<file path="config.mk">
export PLATFORM = asap7
export DESIGN_NAME = vga_pixel_fetch_flat
export DESIGN_NICKNAME = d
export VERILOG_FILES = /design/src/rtl/vga_pixel_fetch_pkg.sv /design/src/rtl/vga_pixel_fetch_if.sv /design/src/rtl/vga_pixel_fetch_fifo.sv /design/src/rtl/vga_pixel_fetch.sv /design/src/flat_wrapper.sv
export SDC_FILE = /design/constraint.sdc
export NUM_CORES = 1
export LEC_CHECK = 0
export BUFFER_PORTS_ARGS = -buffer_cell BUFx2_ASAP7_75t_R
export CORE_ASPECT_RATIO = 1.2
export CORE_MARGIN = 1
export CORE_UTILIZATION = 30
export CORNER = BC
export CTS_CLUSTER_SIZE = 28
export DETAILED_ROUTE_END_ITERATION = 10
export PLACE_DENSITY = 0.51
export SYNTH_ARGS = -nofsm -noshare
export SYNTH_HDL_FRONTEND = slang
export SYNTH_SLANG_ARGS = --single-unit
</file>
<file path="constraint.sdc">
# times in ps, capacitances in fF
create_clock -name clk -period 460 [get_ports clk]
set_input_delay 69 -clock clk [delete_from_list [all_inputs] [get_ports clk]]
set_output_delay 69 -clock clk [all_outputs]
set_load 0.5 [all_outputs]
</file>
<file path="src/rtl/vga_pixel_fetch_pkg.sv">
// Shared types and constants for the VGA pixel prefetcher.
package asip_pkg;

  typedef logic [31:0]  lane_t;
  typedef logic [191:0] word_t;

  typedef struct packed {
    logic [7:0] r;
    logic [7:0] g;
    logic [7:0] b;
  } rgb_t;

  localparam int unsigned LANES_PER_PIX  = 3;
  localparam int unsigned LANES_PER_WORD = 6;

  typedef enum logic [1:0] {
    StRewind,
    StFill,
    StRun
  } fetch_state_e;

  // Each component is the low byte of its lane; half selects the second pixel of the word.
  function automatic rgb_t unpack_pixel(input word_t word, input logic half);
    rgb_t px;
    if (half) begin
      px.r = word[(LANES_PER_PIX + 0) * 32 +: 8];
      px.g = word[(LANES_PER_PIX + 1) * 32 +: 8];
      px.b = word[(LANES_PER_PIX + 2) * 32 +: 8];
    end else begin
      px.r = word[0 * 32 +: 8];
      px.g = word[1 * 32 +: 8];
      px.b = word[2 * 32 +: 8];
    end
    return px;
  endfunction

endpackage

</file>
<file path="src/rtl/vga_pixel_fetch_if.sv">
// Image RAM read port: strobe plus lane address out, word returned one clk later.
interface vga_pixel_fetch_if #(
  parameter int unsigned V = 192,
  parameter int unsigned S = 32
) ();

  logic [S-1:0] mem_addr;
  logic         mem_re;
  logic [V-1:0] mem_rd;

  modport master (
    output mem_addr,
    output mem_re,
    input  mem_rd
  );

  modport slave (
    input  mem_addr,
    input  mem_re,
    output mem_rd
  );

endinterface

</file>
<file path="src/rtl/vga_pixel_fetch_fifo.sv">
// Small synchronous word FIFO holding prefetched image words; head word is shown combinationally.
module pixel_word_fifo #(
  parameter int unsigned DEPTH = 4,
  parameter int unsigned W     = 192,
  localparam int unsigned AW   = $clog2(DEPTH),
  localparam int unsigned CW   = $clog2(DEPTH + 1)
) (
  input  logic          clk,
  input  logic          rst,
  input  logic          push,
  input  logic          pop,
  input  logic          flush,
  input  logic [W-1:0]  wdata,
  output logic [W-1:0]  rdata,
  output logic          full,
  output logic          empty,
  output logic [CW-1:0] count
);

  logic [W-1:0]  store [DEPTH];
  logic [AW-1:0] wr_ptr_q;
  logic [AW-1:0] rd_ptr_q;
  logic [CW-1:0] cnt_q;
  logic          do_push;
  logic          do_pop;

  assign full    = (cnt_q == CW'(DEPTH));
  assign empty   = (cnt_q == '0);
  assign count   = cnt_q;
  assign rdata   = store[rd_ptr_q];
  assign do_push = push & ~full & ~flush;
  assign do_pop  = pop & ~empty & ~flush;

  // Word storage; contents need no reset since count gates visibility.
  always_ff @(posedge clk) begin
    if (do_push) begin
      store[wr_ptr_q] <= wdata;
    end
  end

  // Pointer and occupancy bookkeeping; flush wins over push/pop.
  always_ff @(posedge clk or posedge rst) begin
    if (rst) begin
      wr_ptr_q <= '0;
      rd_ptr_q <= '0;
      cnt_q    <= '0;
    end else if (flush) begin
      wr_ptr_q <= '0;
      rd_ptr_q <= '0;
      cnt_q    <= '0;
    end else begin
      if (do_push) wr_ptr_q <= wr_ptr_q + 1'b1;
      if (do_pop)  rd_ptr_q <= rd_ptr_q + 1'b1;
      if (do_push && !do_pop) begin
        cnt_q <= cnt_q + 1'b1;
      end else if (do_pop && !do_push) begin
        cnt_q <= cnt_q - 1'b1;
      end
    end
  end

endmodule

</file>
<file path="src/rtl/vga_pixel_fetch.sv">
// Prefetching pixel streamer: raster-order 192-bit reads into a word FIFO, two RGB pixels per word,
// registered r/g/b aligned to the pixel tick.
// Optional build macro VGA_PIXFETCH_STATS_EN adds underflow_cnt and frame_cnt outputs.
module vga_pixel_fetch
  import asip_pkg::*;
#(
  parameter int unsigned V         = 192,
  parameter int unsigned S         = 32,
  parameter int unsigned IMG_W     = 100,
  parameter int unsigned IMG_H     = 100,
  parameter int unsigned BASE_ADDR = 0,
  parameter int unsigned DEPTH     = 4
) (
  input  logic               clk,
  input  logic               rst,
  input  logic               pix_tick,
  input  logic [9:0]         x,
  input  logic [9:0]         y,
  input  logic               video_on,
  vga_pixel_fetch_if.master  mem,
  output logic [7:0]         r,
  output logic [7:0]         g,
  output logic [7:0]         b,
  output logic               underflow
`ifdef VGA_PIXFETCH_STATS_EN
  ,
  output logic [15:0]        underflow_cnt,
  output logic [15:0]        frame_cnt
`endif
);

  localparam int unsigned TotalWords = IMG_W * IMG_H / 2;
  localparam int unsigned IW         = $clog2(TotalWords + 1);
  localparam int unsigned CW         = $clog2(DEPTH + 1);
  localparam logic [9:0]  ImgW10     = 10'(IMG_W);
  localparam logic [9:0]  ImgH10     = 10'(IMG_H);

  fetch_state_e  state_q;
  logic [S-1:0]  rd_ptr_q;
  logic [S-1:0]  mem_addr_q;
  logic [IW-1:0] issued_q;
  logic          mem_re_q;
  logic          cap_q;

  logic          half_q;
  logic          underflow_q;
  rgb_t          rgb_q;

  logic [V-1:0]  fifo_rdata;
  logic          fifo_full;
  logic          fifo_empty;
  logic [CW-1:0] fifo_cnt;
  logic          fifo_pop;
  logic          fifo_flush;
  logic [CW:0]   occ;

  logic          window;
  logic          uf_ev;
  logic          rewind_trig;
  logic          issue;
  rgb_t          px;

  assign window      = pix_tick & video_on & (x < ImgW10) & (y < ImgH10);
  assign rewind_trig = pix_tick & (x == 10'd0) & (y == ImgH10);
  assign uf_ev       = window & fifo_empty & ~half_q;
  assign fifo_pop    = window & half_q & ~fifo_empty;
  assign fifo_flush  = (state_q == StRewind);
  assign px          = unpack_pixel(fifo_rdata, half_q);

  // Words already buffered plus the one whose data lands this cycle.
  assign occ   = {1'b0, fifo_cnt} + {{CW{1'b0}}, cap_q};
  assign issue = ((state_q == StFill) || (state_q == StRun)) && !mem_re_q && !rewind_trig &&
                 (occ < (CW + 1)'(DEPTH)) && (issued_q < IW'(TotalWords));

  pixel_word_fifo #(
    .DEPTH(DEPTH),
    .W    (V)
  ) u_fifo (
    .clk  (clk),
    .rst  (rst),
    .push (cap_q),
    .pop  (fifo_pop),
    .flush(fifo_flush),
    .wdata(mem.mem_rd),
    .rdata(fifo_rdata),
    .full (fifo_full),
    .empty(fifo_empty),
    .count(fifo_cnt)
  );

  // Fetch FSM: rewind at vertical blanking, fill ahead of the beam, then keep the FIFO topped up.
  always_ff @(posedge clk or posedge rst) begin
    if (rst) begin
      state_q    <= StRewind;
      rd_ptr_q   <= S'(BASE_ADDR);
      mem_addr_q <= S'(BASE_ADDR);
      issued_q   <= '0;
      mem_re_q   <= 1'b0;
      cap_q      <= 1'b0;
    end else begin
      // Read data is valid the cycle after the strobe and is pushed at the end of it.
      cap_q    <= mem_re_q;
      mem_re_q <= 1'b0;
      if (issue) begin
        mem_re_q   <= 1'b1;
        mem_addr_q <= rd_ptr_q;
        rd_ptr_q   <= rd_ptr_q + S'(LANES_PER_WORD);
        issued_q   <= issued_q + 1'b1;
      end
      unique case (state_q)
        StRewind: begin
          rd_ptr_q <= S'(BASE_ADDR);
          issued_q <= '0;
          cap_q    <= 1'b0;
          state_q  <= StFill;
        end
        StFill: begin
          if (rewind_trig) begin
            state_q <= StRewind;
          end else if (fifo_full || (issued_q == IW'(TotalWords))) begin
            state_q <= StRun;
          end
        end
        StRun: begin
          if (rewind_trig) state_q <= StRewind;
        end
        default: state_q <= StRewind;
      endcase
    end
  end

  // Pixel consume: register r/g/b on the tick, track half-word position and sticky underflow.
  always_ff @(posedge clk or posedge rst) begin
    if (rst) begin
      rgb_q       <= '0;
      half_q      <= 1'b0;
      underflow_q <= 1'b0;
    end else begin
      if (pix_tick) begin
        rgb_q <= (window && !uf_ev) ? px : '0;
      end
      if (state_q == StRewind) begin
        half_q      <= 1'b0;
        underflow_q <= 1'b0;
      end else if (window) begin
        if (uf_ev) begin
          underflow_q <= 1'b1;
        end else begin
          half_q <= ~half_q;
        end
      end
    end
  end

`ifdef VGA_PIXFETCH_STATS_EN
  logic [15:0] uf_cnt_q;
  logic [15:0] frame_cnt_q;

  // Statistics: saturating underflow events, wrapping frame count; cleared only by reset.
  always_ff @(posedge clk or posedge rst) begin
    if (rst) begin
      uf_cnt_q    <= '0;
      frame_cnt_q <= '0;
    end else begin
      if (uf_ev && (state_q != StRewind) && (uf_cnt_q != 16'hFFFF)) begin
        uf_cnt_q <= uf_cnt_q + 16'd1;
      end
      if (state_q == StRewind) begin
        frame_cnt_q <= frame_cnt_q + 16'd1;
      end
    end
  end

  assign underflow_cnt = uf_cnt_q;
  assign frame_cnt     = frame_cnt_q;
`endif

  assign mem.mem_re   = mem_re_q;
  assign mem.mem_addr = mem_addr_q;
  assign r            = rgb_q.r;
  assign g            = rgb_q.g;
  assign b            = rgb_q.b;
  assign underflow    = underflow_q;

endmodule

</file>
<file path="src/flat_wrapper.sv">
// flat-port wrapper written by rule: the top's interface ports become plain ports
module vga_pixel_fetch_flat import asip_pkg::*;
#(
  parameter int unsigned V         = 192,
  parameter int unsigned S         = 32,
  parameter int unsigned IMG_W     = 100,
  parameter int unsigned IMG_H     = 100,
  parameter int unsigned BASE_ADDR = 0,
  parameter int unsigned DEPTH     = 4
)
  (clk, rst, pix_tick, x, y, video_on, r, g, b, underflow, mem_mem_addr, mem_mem_re, mem_mem_rd);
  vga_pixel_fetch_if #(.V(V), .S(S)) mem_i ();
  input  logic clk;
  input  logic rst;
  input  logic pix_tick;
  input  logic [9:0] x;
  input  logic [9:0] y;
  input  logic video_on;
  output logic [7:0] r;
  output logic [7:0] g;
  output logic [7:0] b;
  output logic underflow;
  output wire logic [$bits(mem_i.mem_addr)-1:0] mem_mem_addr;
  output wire logic [$bits(mem_i.mem_re)-1:0] mem_mem_re;
  input wire logic [$bits(mem_i.mem_rd)-1:0] mem_mem_rd;
  assign mem_mem_addr = mem_i.mem_addr;
  assign mem_mem_re = mem_i.mem_re;
  assign mem_i.mem_rd = mem_mem_rd;
  vga_pixel_fetch #(.V(V), .S(S), .IMG_W(IMG_W), .IMG_H(IMG_H), .BASE_ADDR(BASE_ADDR), .DEPTH(DEPTH)) u_core (.clk(clk), .rst(rst), .pix_tick(pix_tick), .x(x), .y(y), .video_on(video_on), .mem(mem_i), .r(r), .g(g), .b(b), .underflow(underflow));
endmodule
</file>
==> out/metrics.yaml, run 1 <==
setup_path:
  critPathMaxFanout: 145
  required_ps: 510
  cp-end-kind: "flip-flop"
  worstSetupPathType: "flip-flop to flip-flop"
  start_kind: "flip-flop"
  cp.arrival_ps: 364
logic_synthesis:
  synth_seq_cells: 304
  synth_cells: 1587
  yosysTopAreaCell: "DFFHQNx1"
  synth_cell_type_count: 40
  async_flop_share_pct: 36.8
  synth_flop_cell: "DFFHQNx1"
  syn_avg_cell_area_sq_um: 0.132
  yosysTopAreaCellShare_pct: 26.7
  yosysSeqAreaShare_pct: 47.0
  netlist_area_sq_um: 209
  synthTopCellsByArea: "DFFHQNx1 (27%), DFFASRHQNx1 (20%), AO21x1 (11%)"
  yosys-top-cells-count: "AO21x1 (257), NOR2x1 (205), INVx1 (198), DFFHQNx1 (192), DFFASRHQNx1 (112)"
  yosys_warnings: 1
  yosysMostFrequentCell: "AO21x1"
clocking:
  clock_path_buffers: 3
  postCtsResizedCells: 0
  post-cts-setup-buffers: 0
  root_buffer: "BUFx8"
  h-tree-depth: 1
  cts_buffers: 18
  hold_buffers: 0
  cts_sinks: 304
  clk_pin_slew_ps: 13
  clock_latency_ps: 69
  cts_tree: "done"
sta:
  slew_headroom_pct: 5.88
  skew_ps: 6.75
  hold_violations: 0
  finalSetupTns_ps: 0
  slew_violations: 0
  timing.final.crit_share_pct: 68.1
  grt_setup_unrepaired: "no"
  worstMarginPinSlew_ps: 301
  achievable-frequency_ghz: 3.19
  setup_viol: 0
  finalCriticalPeriod_ps: 313
power_and_ir_drop:
  p_per_area_nw_per_um2: 19700
  p_leak_nw: 125
  peakVddDrop_mv: 4.20
  pwr-share-comb_pct: 39.7
  p_switching_mw: 1.42
  internal_power_mw: 3.14
  p_sw_share_pct: 31.0
  seq_power_share_pct: 41.8
  pwr-share-clk_pct: 18.5
global_routing:
  grt_pass1_wl_um: 6730
  grt_max_degree: 146
  grt_remaining_overflow: 0
  grt_usage_pct: 6.44
  grt_pass1_vias: 12500
drt:
  viasPerCell: 6.86
  drc_errors: 0
  drt-initial-drc-count: 342
  wl_per_cell_um: 2.21
  drt-total-wl_um: 4390
  wl_m2_um: 1770
  wl_m3_um: 2190
  num_vias: 13600
  dr.pass1.iters: 4
  drtAntennaViolNets: 0
  route.m4.wl_um: 298
status:
  outcome: "complete, no violations"
job:
  cap_violations: 0
worst_hold_path:
  hold_class: "input pin to flip-flop"
layout:
  final_nets: 1975
  final_cells: 1982
  syn2layout_area_growth_pct: 10.7
  num_antenna_cells: 0
  layout-drive-gt1-share_pct: 25.3
floorplanning:
  start_util_pct: 30.4
  die_w_um: 26.1
  std_cell_rows: 106
  core_area_sq_um: 689
  ioPinCount: 274
  dieArea_sq_um: 808
  die_height_um: 30.9
placement:
  portBuffers: 128
  dp_hpwl_um: 2800
  gp_congestion: 0.527
  dp.cells: 1950
==> per-stage QoR <==
stage               hold WS, ps  utilization (%)  total power, mW  cell area, sq um  setup WS, ps
global placement           38.6             32.4             3.74               224           116
global route               10.6             33.6             4.73               232           141
CTS                        9.87             33.6             4.59               232           153
floorplan                  37.4                -             3.57               214           177
detailed placement         38.7             32.4             3.76               224           114
finish                     15.8             33.6             4.56               232           147
==> cells in the final DEF, fill, tap and decap left out, types with 9 or more instances in the layout <==
cell type and instances:
XNOR2x2 16, AO21x1 257, BUFx2 129, BUFx3 14, DFFHQNx1 192, INVx1 197, OR5x1 10, AND2x2 74
AND3x1 29, BUFx16f 16, OA21x2 44, NOR2x1 205, OR2x2 9, TIEHIx1 112, OR4x1 11, NAND2x1 82
OA211x2 101, OR3x1 57, DFFASRHQNx1 112, OAI21x1 30
==> logic make-up (layout without fill, tap and decap cells) <==
logic type,count (synthesis),in the layout,share of synthesized area [%]
DFF,304,304,47.0
AOI/OAI and AO/OA,446,446,21.3
adders and majority gates,1,1,0.0975
buffers and inverters,307,379,8.15
other,2,113,0.0418
xor gates and xnor gates,21,21,1.62
and+or+nand+nor,506,506,21.8
==> state kept, by name (all words and copies together) (netlist names) <==
register	cells
u_core.r	8
u_core.mem.mem_re	1
u_core.u_fifo.wr_ptr_q	2
u_core.cap_q	1
u_core.g	8
u_core.u_fifo.rd_ptr_q	2
u_core.u_fifo.store	192
u_core.mem.mem_addr	31
u_core.b	8
u_core.underflow	1
u_core.half_q	1
u_core.issued_q	13
u_core.state_q	2
u_core.u_fifo.count	3
u_core.rd_ptr_q	31
==> worst paths after layout <==
path,start,to,slack [ps],depth (start not counted)
max,u_core.u_fifo.rd_ptr_q[0],u_core.r[7],147,7
min,mem_mem_rd[128],u_core.u_fifo.store[1][128],16,2
max reg2reg,u_core.u_fifo.rd_ptr_q[0],u_core.r[7],147,7
min reg2reg,u_core.r[3],u_core.r[3],39,1
max in group asynchronous,rst,u_core.mem.mem_addr[18],336,3
min in group asynchronous,rst,u_core.b[0],24,2
==> metal layers <==
layer / GRT usage (%) / share of wire (%) / vias to the layer above
M1: - / - / 5428
M2: 14.5 / 40 / 7572
M3: 13.9 / 50 / 489
M4: 1.48 / 6.8 / 99
M5: 1.33 / 2.8 / 0
M6: 0 / 0 / 0
M7: 0 / 0 / -
==> power by group through the flow <==
stage	combinational, mW	sequential [mW]	clock, mW
2_1_floorplan	1.65	1.92	0
3_3_place_gp	1.81	1.93	0
3_5_place_dp	1.82	1.94	0
4_1_cts	1.82	1.91	0.857
5_1_grt	1.92	1.93	0.885
6_report	1.81	1.91	0.842
==> layout make-up <==
class | instances | area (sq um)
clock buffers | 29 | 7.77
multi-input cells | 974 | 93.9
well taps | 212 | 6.18
repair buffers | 148 | 11.4
clock inverters | 3 | 0.481
flip-flops and latches | 304 | 98.4
fillers | 3228 | 457
tie cells | 113 | 4.94
inverters | 199 | 8.75
==> worst max-delay path, stage by stage, from the launching register on <==
cell and delay [ps]:
DFFASRHQNx1 46, BUFx6f 33, NAND2x1 42, OA211x2 25, INVx1 6, OA211x2 25, OR3x1 24, OAI21x1 7
(Power assumes the default switching activity.)
==> inputs of run 2 (changes only) <==
Settings changed: ABC_AREA set to 1.
Clock period 460 ps to 300 ps, I/O delays scaled along.
==> run 2 against run 1 <==
- global-route usage grew 0.14 points
- die area grew 1.1%
- via count grew 2.5%
- synthesized cell count shrank 0.19%
- register-to-register slack lost 110 ps
- non-clock buffer count grew 67
- first-iteration DRC count shrank 27%
- design area grew 3.4%
- sequential power grew 38%
- routed wire length grew 2.3%
- area after synthesis grew 1.1%
- clock-buffer cell count shrank 5
- largest cell class is now multi-input gates
- largest power group unchanged
==> out/metrics.yaml, run 2 <==
status:
  outcome: "complete, no violations"
setup_path:
  max_stage_delay_ps: 55
  critPathMostFrequentCell: "NAND2x1"
  required_ps: 351
  path_delay_family: "simple AND/OR/NAND/NOR gates"
  start_kind: "flip-flop"
  crit_slowest_cell: "DFFASRHQNx1"
  critPathMaxFanout: 22
  startpoint: "u_core.issued_q[6]"
  cp_cell_sequence: "NAND3x1 -> INVx1 -> NAND2x1 -> NAND2x1 -> NAND2x1 -> NOR2x2 -> BUFx6f -> AND3x1 -> NAND2x1 -> NAND2x1 -> NOR2x1"
  rr_startpoint: "u_core.issued_q[6]"
  cp.arrival_ps: 312
  cp-end-kind: "flip-flop"
  worstSetupPathType: "flip-flop to flip-flop"
  crit_buf_inv: 2
clocking:
  h-tree-depth: 1
  clock_path_buffers: 3
  root_buffer: "BUFx8"
  clk_pin_slew_ps: 19
  cts_tree: "done"
  clock_latency_ps: 68
  cts_sinks: 304
  cts_buffers: 18
floorplanning:
  die_height_um: 31.1
  ioPinCount: 274
  start_util_pct: 30.3
  die_w_um: 26.3
  std_cell_rows: 107
  core_area_sq_um: 699
  dieArea_sq_um: 817
power_and_ir_drop:
  p_switching_mw: 2.01
  seq_power_share_pct: 43.6
  pwr-share-comb_pct: 36.4
  p_sw_share_pct: 33.4
  p_per_area_nw_per_um2: 25200
  p_total_mw: 6.03
  peakVddDrop_mv: 5.73
  internal_power_mw: 4.02
  p_leak_nw: 130
  pwr-share-clk_pct: 20.0
logic_synthesis:
  yosysTopAreaCell: "DFFHQNx1"
  netlist_area_sq_um: 212
  syn_avg_cell_area_sq_um: 0.134
  yosys-top-cells-count: "AO21x1 (407), DFFHQNx1 (192), NOR2x1 (189), NAND2x1 (156), INVx1 (130)"
  yosysMostFrequentCell: "AO21x1"
  synth_cell_type_count: 36
  synthTopCellsByArea: "DFFHQNx1 (26%), DFFASRHQNx1 (20%), AO21x1 (17%)"
  async_flop_share_pct: 36.8
  synth_cells: 1584
  synth_seq_cells: 304
  synth_flop_cell: "DFFHQNx1"
  yosys_warnings: 1
  yosysTopAreaCellShare_pct: 26.4
  yosysSeqAreaShare_pct: 46.5
drt:
  drt-initial-drc-count: 251
  drtAntennaViolNets: 0
  drc_errors: 0
  viasPerCell: 6.78
  wl_m2_um: 1880
  dr.pass1.iters: 4
  route.m4.wl_um: 265
  num_vias: 13900
  wl_per_cell_um: 2.19
  drt-total-wl_um: 4490
  wl_m3_um: 2230
  top_layer_used: "M5"
layout:
  num_antenna_cells: 0
  syn2layout_area_growth_pct: 13.2
  mostFrequentLayoutCells: "AO21x1 (407), DFFHQNx1 (192), NOR2x1 (189)"
  final_cells: 2053
  largest_register_ffs: 192
  seq_area_sq_um: 98.4
  layout-drive-gt1-share_pct: 21.5
  multi_input_area_sq_um: 99.3
  final_nets: 2044
  post-route-util_pct: 34.3
  fill_cells: 3267
  final_common_cell: "AO21x1"
  regMostFlops: "u_core.u_fifo.store"
sta:
  hold_violations: 0
  slew_headroom_pct: 57.6
  achievable-frequency_ghz: 3.82
  setup_viol: 0
  grt_setup_unrepaired: "no"
  skew_ps: 6.36
  timing.final.crit_share_pct: 87.2
  hold_slack_ps: 3.71
  worstMarginPinSlew_ps: 136
  finalCriticalPeriod_ps: 262
  finalSetupTns_ps: 0
  slew_violations: 0
global_routing:
  grt_max_degree: 99
  grt_pass1_vias: 13400
  grt_pass1_wl_um: 7030
  grt_usage_pct: 6.58
  grt_remaining_overflow: 0
placement:
  portBuffers: 128
  dp_hpwl_um: 2960
  dp.cells: 1971
  gp_congestion: 0.528
worst_hold_path:
  worstHoldStart: "mem_mem_rd[161]"
  hold_class: "input pin to flip-flop"
job:
  cap_violations: 0
-- run 2: power by group through the flow --
stage               Sequential (mW)  Combinational [mW]  Clock (mW)
global route                   2.66                2.31        1.27
floorplan                      2.64                2.00           0
finish                         2.63                2.20        1.21
global placement               2.67                2.17           0
detailed placement             2.68                2.19           0
CTS                            2.63                2.21        1.23
-- run 2: path summary, 6_finish.rpt --
check	to	slack, ps	cells past startpoint
setup reg to reg	u_core.rd_ptr_q[6]	38	11
hold / removal	u_core.u_fifo.store[0][161]	4	3
setup / recovery	u_core.rd_ptr_q[6]	38	11
min in group asynchronous	u_core.rd_ptr_q[30]	5	3
max in group asynchronous	u_core.mem.mem_addr[19]	214	4
hold reg to reg	u_core.r[1]	39	1
-- run 2: stage by stage --
step	cell area, sq um	setup WS [ps]
6_report	240	38.3
5_1_grt	240	25.8
4_1_cts	240	39.1
3_3_place_gp	228	44.0
2_1_floorplan	217	48.1
3_5_place_dp	228	43.5
-- run 2: worst reg2reg max path: stages, from the launching register on --
cell         delay (ps)
DFFASRHQNx1          55
NAND3x1              28
INVx1                11
NAND2x1              10
NAND2x1               9
NAND2x1              21
NOR2x2               23
BUFx6f               25
AND3x1               30
NAND2x1              18
NAND2x1               9
NOR2x1                8
-- run 2: cells by family after synthesis --
logic type      Yosys count  share of synthesized area [%]
compound gates          591                           26.4
simple gates            443                           19.8
flops                   304                           46.5
buf+inv                 236                           6.66
xor+xnor                  7                          0.530
other cells               2                         0.0413
fa+ha+maj                 1                         0.0964
-- run 2: cell type report --
type / count / share of cell area, %
clock buffers: 24 / 2.73
clock inverters: 8 / 0.505
inverters: 133 / 2.46
multi-input cells: 1042 / 41.4
flip-flops and latches: 304 / 41.1
well taps: 214 / 2.60
tie cells: 113 / 2.06
repair buffers: 215 / 7.17
-- run 2: what timing repair did --
action,CTS,global route
endpoints found under the hold margin,208,0
hold buffers,50,0
setup buffers,0,0
resized for setup,0,0
-- run 2: layer usage --
metal	vias up	track usage (%)
M4	90	1.28
M5	0	1.22
M7	-	0
M2	7739	15.3
M3	511	14.1
M1	5581	-
M6	0	0
==> inputs of run 3 (changes only) <==
Settings changed: PLACE_DENSITY 0.51 to unset.
==> run 3 against run 2 <==
- non-clock buffer count unchanged
- largest cell class unchanged
- combinational power barely moved
- critical path type unchanged
- global-route usage is 0.21 points lower
- utilization about the same
- clock-buffer cell count grew 4
- routed wire length is 3.1% lower
- clock skew increased by 1.6 ps
- sequential share of layout area is essentially flat
- sequential power barely moved
- flip-flop and latch count unchanged
- hold slack worse by 1.9 ps
- clock power about the same
==> out/metrics.yaml, run 3 (synthesis results as in run 2) <==
floorplanning:
  std_cell_rows: 107
  dieArea_sq_um: 817
  die_height_um: 31.1
  start_util_pct: 30.3
  core_area_sq_um: 699
  ioPinCount: 274
  die_w_um: 26.3
layout:
  num_antenna_cells: 0
  final_cells: 2052
  final_common_cell: "AO21x1"
  largest_register_ffs: 192
  layout-drive-gt1-share_pct: 21.4
  seq_area_sq_um: 98.4
  syn2layout_area_growth_pct: 13.1
  regMostFlops: "u_core.u_fifo.store"
  multi_input_area_sq_um: 99.3
  mostFrequentLayoutCells: "AO21x1 (407), DFFHQNx1 (192), NOR2x1 (189)"
  final_nets: 2044
  fill_cells: 3203
sta:
  achievable-frequency_ghz: 3.78
  finalSetupTns_ps: 0
  timing.final.crit_share_pct: 88.2
  grt_setup_unrepaired: "no"
  finalCriticalPeriod_ps: 265
  worstMarginPinSlew_ps: 127
  slew_headroom_pct: 60.2
  setup_viol: 0
  hold_violations: 0
  slew_violations: 0
  skew_ps: 7.97
drt:
  drc_errors: 0
  num_vias: 14000
  dr.pass1.iters: 3
  viasPerCell: 6.83
  drtAntennaViolNets: 0
  drt-total-wl_um: 4350
  drt-initial-drc-count: 235
  wl_per_cell_um: 2.12
clocking:
  clock_path_buffers: 3
  clk_pin_slew_ps: 20
  post-cts-setup-buffers: 0
  hold_buffers: 50
  cts_sinks: 304
  postCtsResizedCells: 0
  h-tree-depth: 1
  cts_tree: "done"
  cts_buffers: 18
  root_buffer: "BUFx8"
  clock_latency_ps: 69
setup_path:
  worstSetupPathType: "flip-flop to flip-flop"
  cp-end-kind: "flip-flop"
  critPathMaxFanout: 22
  required_ps: 350
  r2r_cells: 10
  start_kind: "flip-flop"
  cp.arrival_ps: 315
  rr_startpoint: "u_core.issued_q[12]"
  regToRegSetupSlack_ps: 35
  r2r-end: "u_core.rd_ptr_q[2]"
power_and_ir_drop:
  p_leak_nw: 130
  p_per_area_nw_per_um2: 25200
  peakVddDrop_mv: 6.87
worst_hold_path:
  min_delay_path_depth: 3
  hold_class: "input pin to flip-flop"
  worstHoldStart: "mem_mem_rd[32]"
  hold_path_end: "u_core.u_fifo.store[2][32]"
placement:
  gp_congestion: 0.527
  dp.cells: 1971
  portBuffers: 128
  dp_hpwl_um: 2850
global_routing:
  grt_usage_pct: 6.37
  grt_remaining_overflow: 0
  grt_max_degree: 99
  grt_pass1_vias: 13400
  grt_pass1_wl_um: 6890
job:
  cap_violations: 0
status:
  outcome: "complete, no violations"
==> run 3: cell types whose count changed in the layout (fill, tap and decap cells not counted), moves of 2 or more <==
cell          before  now
BUFx8              3    5
BUFx2            179  181
INVx5              2    0
INVx4              2    0
CKINVDCx5p33       2    0
==> run 3: worst max-delay path: stages (launching register included) <==
cell and delay [ps]:
DFFASRHQNx1 51, INVx1 22, NAND3x1 10, NOR2x1 12, INVx1 12, NOR2x1 10
NOR2x1 18, NAND2x2 43, NOR2x1 29, NAND2x1 13, AND3x1 18
==> run 3: where the power goes <==
group | total [mW] | internal (mW) | switching [mW]
clock network | 1.21 | 0.658 | 0.554
registers | 2.63 | 2.26 | 0.375
logic | 2.18 | 1.12 | 1.06
total | 6.03 | 4.04 | 1.99
==> run 3: cell type report <==
| class | instances | share of cell area [%] |
|---|---|---|
| inverter | 133 | 2.47 |
| clock inverter | 3 | 0.213 |
| clock buffer | 28 | 2.94 |
| sequential | 304 | 41.1 |
| multi-input combinational | 1042 | 41.5 |
| tap | 214 | 2.61 |
| timing repair buffer | 215 | 7.16 |
| tie | 113 | 2.06 |
==> run 3: worst max-delay path by stage <==
stage | start | endpoint | slack, ps | cells past startpoint
global route | u_core.issued_q[12] | u_core.rd_ptr_q[2] | 22 | 10
global placement | y[9] | u_core.issued_q[11] | 43 | 12
CTS | u_core.issued_q[12] | u_core.rd_ptr_q[2] | 37 | 10
floorplan | rst | u_core.b[0] | 48 | 1
finish | u_core.issued_q[12] | u_core.rd_ptr_q[2] | 35 | 10
detailed placement | u_core.issued_q[12] | u_core.rd_ptr_q[2] | 42 | 10
==> run 3: routing by layer <==
layer | up-vias | global-route usage (%) | wire (um)
M1 | 5580 | - | -
M2 | 7800 | 14.9 | 1800
M3 | 548 | 13.4 | 2130
M7 | - | 0 | 0
M5 | 0 | 1.15 | 112
M6 | 0 | 0 | 0
M4 | 86 | 1.39 | 307
==> run 3: stage by stage <==
step	total power, mW	instance area [sq um]	worst slack, ps	utilization [%]	hold slack (ps)
detailed placement	4.84	228	41.8	32.7	38.8
floorplan	4.64	217	48.1	-	37.4
global placement	4.82	228	42.6	32.7	38.7
CTS	6.06	240	36.6	34.3	0.450
global route	6.23	240	22.5	34.3	0.910
finish	6.03	240	35.4	34.3	1.80
